===== config.mk =====
export PLATFORM = asap7
export DESIGN_NAME = junction_ctrl_flat
export DESIGN_NICKNAME = d
export VERILOG_FILES = /design/src/rtl/tlight_pkg.sv /design/src/rtl/junction_ctrl_if.sv /design/src/rtl/phase_timer.sv /design/src/rtl/junction_ctrl.sv /design/src/flat_wrapper.sv
export SDC_FILE = /design/constraint.sdc
export NUM_CORES = 1
export LEC_CHECK = 0
export BUFFER_PORTS_ARGS = -buffer_cell BUFx2_ASAP7_75t_R
export CAP_MARGIN = 25
export CORE_ASPECT_RATIO = 0.7
export CORE_UTILIZATION = 40
export CORNER = WC
export CTS_CLUSTER_DIAMETER = 8
export DETAILED_ROUTE_END_ITERATION = 8
export PLACE_DENSITY = 0.59
export SLEW_MARGIN = 20
export SYNTH_ARGS = -nofsm -noshare
export SYNTH_HDL_FRONTEND = slang
export SYNTH_SLANG_ARGS = --single-unit
export TNS_END_PERCENT = 20

===== constraint.sdc =====
# times in ps, capacitances in fF
create_clock -name clk -period 490 [get_ports clk]
set_input_delay 24.5 -clock clk [delete_from_list [all_inputs] [get_ports clk]]
set_output_delay 24.5 -clock clk [all_outputs]
set_load 2 [all_outputs]

===== src/rtl/tlight_pkg.sv =====
// tlight_pkg: shared state/road encodings, default dwell times and lamp decode for the junction sequencer
package tlight_pkg;
  typedef enum logic [3:0] {
    NS_RA = 4'd0,
    NS_G  = 4'd1,
    NS_A  = 4'd2,
    CLR_A = 4'd3,
    EW_RA = 4'd4,
    EW_G  = 4'd5,
    EW_A  = 4'd6,
    CLR_B = 4'd7,
    WALK  = 4'd8,
    CLR_W = 4'd9
  } state_t;
  typedef enum logic {NS = 1'b0, EW = 1'b1} road_t;
  typedef struct packed {
    logic ns_r;
    logic ns_a;
    logic ns_g;
    logic ew_r;
    logic ew_a;
    logic ew_g;
    logic walk;
  } lamps_t;
  localparam int CNT_W_DEF = 8;
  localparam int GREEN_DEF = 8;
  localparam int AMBER_DEF = 3;
  localparam int RA_DEF    = 2;
  localparam int CLR_DEF   = 2;
  localparam int WALK_DEF  = 5;
  function automatic lamps_t lamps_of(state_t s);
    lamps_t l;
    l = 7'b1001000;
    case (s)
      NS_RA:   l = 7'b1101000;
      NS_G:    l = 7'b0011000;
      NS_A:    l = 7'b0101000;
      EW_RA:   l = 7'b1001100;
      EW_G:    l = 7'b1000010;
      EW_A:    l = 7'b1000100;
      WALK:    l = 7'b1001001;
      default: l = 7'b1001000;
    endcase
    return l;
  endfunction
endpackage


===== src/rtl/junction_ctrl_if.sv =====
// junction_ctrl_if: pedestrian request in, lamp drives and debug phase out
interface junction_ctrl_if;
  logic       ped_req;
  logic       ns_r, ns_a, ns_g;
  logic       ew_r, ew_a, ew_g;
  logic       walk;
  logic       ped_wait;
  logic [3:0] phase;
  modport slave (input ped_req, output ns_r, ns_a, ns_g, ew_r, ew_a, ew_g, walk, ped_wait, phase);
  modport master (output ped_req, input ns_r, ns_a, ns_g, ew_r, ew_a, ew_g, walk, ped_wait, phase);
endinterface


===== src/rtl/phase_timer.sv =====
// phase_timer: loadable down-counter flagging the last cycle of a phase
module phase_timer #(
  parameter int CNT_W = 8
) (
  input  logic             clk,
  input  logic             load,
  input  logic [CNT_W-1:0] load_val,
  input  logic             en,
  output logic             done
);
  logic [CNT_W-1:0] count_q, count_d;
  // reload has priority over counting down
  always_comb count_d = load ? load_val : en ? count_q - CNT_W'(1) : count_q;
  // counter register; reset arrives as a load from the controller
  always_ff @(posedge clk) count_q <= count_d;
  assign done = count_q == '0;
endmodule


===== src/rtl/junction_ctrl.sv =====
// junction_ctrl: timed two-road UK light sequencer with all-red clearance and pedestrian WALK insertion
module junction_ctrl
  import tlight_pkg::*;
#(
  parameter int CNT_W     = CNT_W_DEF,
  parameter int GREEN_CYC = GREEN_DEF,
  parameter int AMBER_CYC = AMBER_DEF,
  parameter int RA_CYC    = RA_DEF,
  parameter int CLR_CYC   = CLR_DEF,
  parameter int WALK_CYC  = WALK_DEF
) (
  input logic           clk,
  input logic           rst,
  junction_ctrl_if.slave bus
);
  localparam int MAXD = 1 << CNT_W;
  if (GREEN_CYC < 1 || GREEN_CYC > MAXD || AMBER_CYC < 1 || AMBER_CYC > MAXD ||
      RA_CYC < 1 || RA_CYC > MAXD || CLR_CYC < 1 || CLR_CYC > MAXD ||
      WALK_CYC < 1 || WALK_CYC > MAXD) begin : g_bad_dwell
    $error("junction_ctrl: dwell parameter outside 1..2**CNT_W");
  end
  localparam logic [CNT_W-1:0] G_L = CNT_W'(GREEN_CYC - 1);
  localparam logic [CNT_W-1:0] A_L = CNT_W'(AMBER_CYC - 1);
  localparam logic [CNT_W-1:0] R_L = CNT_W'(RA_CYC - 1);
  localparam logic [CNT_W-1:0] C_L = CNT_W'(CLR_CYC - 1);
  localparam logic [CNT_W-1:0] W_L = CNT_W'(WALK_CYC - 1);
  logic [3:0]       state_q, state_d, nxt;
  logic             pending_q, pending_d;
  road_t            next_road_q, next_road_d;
  logic             done, illegal, take_walk, load;
  logic [CNT_W-1:0] load_val;
  lamps_t           lamps;
  function automatic logic [CNT_W-1:0] dwell_m1(input logic [3:0] s);
    return (s == NS_G || s == EW_G) ? G_L :
           (s == NS_A || s == EW_A) ? A_L :
           (s == NS_RA || s == EW_RA) ? R_L :
           (s == WALK) ? W_L : C_L;
  endfunction
  phase_timer #(.CNT_W(CNT_W)) u_timer (
    .clk(clk), .load(load), .load_val(load_val), .en(!done), .done(done)
  );
  // successor state, pedestrian insertion and timer reload
  always_comb begin
    illegal   = state_q > CLR_W;
    take_walk = (state_q == CLR_A || state_q == CLR_B) && (pending_q || bus.ped_req);
    nxt = CLR_B;
    case (state_q)
      NS_RA:   nxt = NS_G;
      NS_G:    nxt = NS_A;
      NS_A:    nxt = CLR_A;
      CLR_A:   nxt = take_walk ? WALK : EW_RA;
      EW_RA:   nxt = EW_G;
      EW_G:    nxt = EW_A;
      EW_A:    nxt = CLR_B;
      CLR_B:   nxt = take_walk ? WALK : NS_RA;
      WALK:    nxt = CLR_W;
      CLR_W:   nxt = next_road_q == NS ? NS_RA : EW_RA;
      default: nxt = CLR_B;
    endcase
    state_d     = illegal ? CLR_B : done ? nxt : state_q;
    pending_d   = (done && take_walk) ? 1'b0 : pending_q | (bus.ped_req && state_q != WALK);
    next_road_d = (done && take_walk) ? (state_q == CLR_A ? EW : NS) : next_road_q;
    load        = rst || illegal || done;
    load_val    = (rst || illegal) ? C_L : dwell_m1(nxt);
  end
  // state, request latch and resume road
  always_ff @(posedge clk) begin
    if (rst) begin
      state_q     <= CLR_B;
      pending_q   <= 1'b0;
      next_road_q <= NS;
    end else begin
      state_q     <= state_d;
      pending_q   <= pending_d;
      next_road_q <= next_road_d;
    end
  end
  assign lamps        = lamps_of(state_t'(state_q));
  assign bus.ns_r     = lamps.ns_r;
  assign bus.ns_a     = lamps.ns_a;
  assign bus.ns_g     = lamps.ns_g;
  assign bus.ew_r     = lamps.ew_r;
  assign bus.ew_a     = lamps.ew_a;
  assign bus.ew_g     = lamps.ew_g;
  assign bus.walk     = lamps.walk;
  assign bus.ped_wait = pending_q;
  assign bus.phase    = state_q;
endmodule


===== src/flat_wrapper.sv =====
// flat-port wrapper written by rule: the top's interface ports become plain ports
module junction_ctrl_flat import tlight_pkg::*;
#(
  parameter int CNT_W     = CNT_W_DEF,
  parameter int GREEN_CYC = GREEN_DEF,
  parameter int AMBER_CYC = AMBER_DEF,
  parameter int RA_CYC    = RA_DEF,
  parameter int CLR_CYC   = CLR_DEF,
  parameter int WALK_CYC  = WALK_DEF
)
  (clk, rst, bus_ped_req, bus_ns_r, bus_ns_a, bus_ns_g, bus_ew_r, bus_ew_a, bus_ew_g, bus_walk, bus_ped_wait, bus_phase);
  junction_ctrl_if bus_i ();
  input logic clk;
  input logic rst;
  input wire logic [$bits(bus_i.ped_req)-1:0] bus_ped_req;
  output wire logic [$bits(bus_i.ns_r)-1:0] bus_ns_r;
  output wire logic [$bits(bus_i.ns_a)-1:0] bus_ns_a;
  output wire logic [$bits(bus_i.ns_g)-1:0] bus_ns_g;
  output wire logic [$bits(bus_i.ew_r)-1:0] bus_ew_r;
  output wire logic [$bits(bus_i.ew_a)-1:0] bus_ew_a;
  output wire logic [$bits(bus_i.ew_g)-1:0] bus_ew_g;
  output wire logic [$bits(bus_i.walk)-1:0] bus_walk;
  output wire logic [$bits(bus_i.ped_wait)-1:0] bus_ped_wait;
  output wire logic [$bits(bus_i.phase)-1:0] bus_phase;
  assign bus_i.ped_req = bus_ped_req;
  assign bus_ns_r = bus_i.ns_r;
  assign bus_ns_a = bus_i.ns_a;
  assign bus_ns_g = bus_i.ns_g;
  assign bus_ew_r = bus_i.ew_r;
  assign bus_ew_a = bus_i.ew_a;
  assign bus_ew_g = bus_i.ew_g;
  assign bus_walk = bus_i.walk;
  assign bus_ped_wait = bus_i.ped_wait;
  assign bus_phase = bus_i.phase;
  junction_ctrl #(.CNT_W(CNT_W), .GREEN_CYC(GREEN_CYC), .AMBER_CYC(AMBER_CYC), .RA_CYC(RA_CYC), .CLR_CYC(CLR_CYC), .WALK_CYC(WALK_CYC)) u_core (.clk(clk), .rst(rst), .bus(bus_i));
endmodule

==> flow_summary.json <==
{
  "crit_arrival_ps": 388,
  "io_buffers": 14,
  "fill_cells": 148,
  "drtIter0Drc": 22,
  "cts_tree": "done",
  "slew_viol_final": 0,
  "cts_made_buffers": 3,
  "routed_wl_um": 211,
  "cts_buffer_depth": 2,
  "p_leak_nw": 170,
  "cp-start-kind": "flop",
  "power.total_uw": 159,
  "track_usage_pct": 4.95,
  "vias": 844,
  "grt_overflow": 0,
  "post_cts_resized": 0,
  "outcome": "complete, no violations",
  "cts-root-buf": "BUFx2",
  "h-tree-depth": 1,
  "dr.pass1.iters": 2,
  "p_clk_share_pct": 10.3,
  "die_w_um": 8.65,
  "synth_flop_cell": "DFFHQNx1",
  "min_path_type": "in -> reg",
  "crit_type": "reg -> out",
  "async_flop_share_pct": 0,
  "clock_latency_ps": 63,
  "crit_required_ps": 466,
  "swShare_pct": 39.2,
  "die-area_um2": 57.5,
  "fin_crit_sh_pct": 84.1,
  "first_global_vias": 805,
  "ys_warn_count": 1,
  "synth.area.top_cells": "DFFHQNx1 (33%), XNOR2x2 (5.2%), OA21x2 (4.9%)",
  "rsz0062_at_grt": "false",
  "core_um2": 28.5,
  "place_congestion": 0.501,
  "p_seq_share_pct": 36.0,
  "grt_pass1_wl_um": 359,
  "dp_hpwl_um": 165,
  "endpoint_kind": "output port",
  "die_h_um": 6.65,
  "antenna_cells": 0,
  "fmax_mhz": 2430,
  "p_switching_uw": 62.1,
  "maxCapViolCount": 0,
  "final_net_count": 108,
  "ys_ff_latch": 14,
  "combPwrFrac_pct": 53.7,
  "clk_pin_slew_ps": 40,
  "drive_gt1_share_pct": 53.8,
  "num_rows": 16,
  "start_util_pct": 43.5,
  "hold-worst-slack_ps": 3.05,
  "yosys.area.top_type": "DFFHQNx1",
  "wl_per_cell_um": 1.55,
  "area_delta_synth_final_pct": 13.0,
  "final_hold_viol_count": 0,
  "p_per_area_mw_per_mm2": 11300,
  "avgSynthCellArea_um2": 0.138,
  "p_int_uw": 96.2,
  "synth_area_um2": 12.4,
  "synth_top_area_share_pct": 33.0,
  "ant_nets": 0,
  "syn_inst": 90,
  "clock-sinks": 14,
  "crit_path_max_fanout": 6,
  "setup_viol": 0,
  "ios": 15,
  "grt_start_max_net_pins": 13,
  "syn-num-nets": 93,
  "ir_worst_vdd_v": 0.00195,
  "maxSlewHeadroom_pct": 52.2,
  "min_period_ps": 412,
  "tns_ps": 0,
  "yosysSeqAreaShare_pct": 33.0,
  "finalClockSkew_ps": 5.05,
  "synth.distinct_cells": 29,
  "cts_setup_buffers": 0,
  "worstMarginPinSlew_ps": 153,
  "via_per_inst": 6.21,
  "drc": 0
}
## through the flow
step	area (µm²)	worst slack [ps]	utilization (%)	instances
2_1_floorplan	12.4	151	-	90
3_3_place_gp	13.6	117	47.7	131
3_5_place_dp	13.6	117	47.7	131
4_1_cts	14.0	75.3	49.1	136
5_1_grt	14.0	66.7	49.1	136
6_report	14.0	77.8	49.1	136
## placed cells by master, fill, tap and decap left out, drive strengths merged, types with 2 or more instances in the layout
cell and n:
AND3 6, OA211 4, INV 8, DFFHQN 14, OA21 6, AND4 5, AO21 6, AND5 2
NOR2 5, AND2 6, OA22 2, AOI21 3, BUF 20, XNOR2 4, AOI211 2, NAND2 3
OR3 3, OR2 2
## layout make-up
class                      count  area [µm²]  share of cell area [%]
sequential                    14        4.08                    29.2
multi-input combinational     62        7.10                    50.8
timing repair buffer          16        1.17                    8.34
tap                           32       0.933                    6.67
inverter                       8       0.365                    2.61
clock buffer                   4       0.335                    2.40
## path summary, 6_finish.rpt
kind / from / end / slack, ps / depth (start not counted)
worst max register to register: u_core.bus.phase[3] / u_core.bus.phase[2] / 111 / 4
worst min register to register: u_core.u_timer.count_q[7] / u_core.u_timer.count_q[7] / 91 / 1
worst max-delay path: u_core.bus.phase[0] / bus_ew_r / 78 / 4
worst min-delay path: rst / u_core.bus.ped_wait / 3 / 3
## cell usage after synthesis, drive strengths merged (2+ instances only)
| cell | count |
|---|---|
| AND4 | 5 |
| DFFHQN | 14 |
| OR2 | 2 |
| AND2 | 6 |
| AND5 | 2 |
| OA211 | 4 |
| AO21 | 6 |
| XNOR2 | 4 |
| AOI21 | 3 |
| OR3 | 3 |
| AND3 | 6 |
| OA22 | 2 |
| BUF | 6 |
| AOI211 | 2 |
| NOR2 | 5 |
| NAND2 | 3 |
| OA21 | 6 |
| INV | 8 |
## registers in the layout, indices dropped and copies added (netlist names)
register / flops
u_core.bus.ped_wait: 1
u_core.bus.phase: 4
u_core.next_road_q: 1
u_core.u_timer.count_q: 8
## logic make-up after synthesis
| logic type | count (synthesis) | share of synthesized area [%] |
|---|---|---|
| xor+xnor | 4 | 5.18 |
| simple gates | 33 | 28.7 |
| buf+inv | 14 | 9.66 |
| flops | 14 | 33.0 |
| compound gates | 25 | 23.4 |
## timing repair
| action | CTS | global route |
|---|---|---|
| hold endpoints to repair | 1 | 0 |
| hold buffers | 1 | 0 |
| setup endpoints to repair | 0 | 0 |
## critical path, stage by stage (launching register included)
cell and delay [ps]:
DFFHQNx1 119, BUFx2 61, XNOR2x2 60, OR3x1 47, BUFx2 36
## power groups by stage
stage                     logic (mW)  clock network, mW  registers (mW)
final                         0.0851             0.0164          0.0570
after global routing          0.0893             0.0175          0.0581
after CTS                     0.0855             0.0166          0.0571
after detailed placement      0.0851                  0          0.0583
after global placement        0.0854                  0          0.0581
after floorplan               0.0875                  0          0.0505
## per-layer routing
metal  vias to the layer above  wire length, µm  GRT usage (%)
M5                           0                4           1.19
M7                           -                0              0
M6                           0                0              0
M1                         344                -              -
M4                           9               17           2.31
M2                         449              100           12.5
M3                          42               88           8.20
Power figures use the tool's default switching activity.
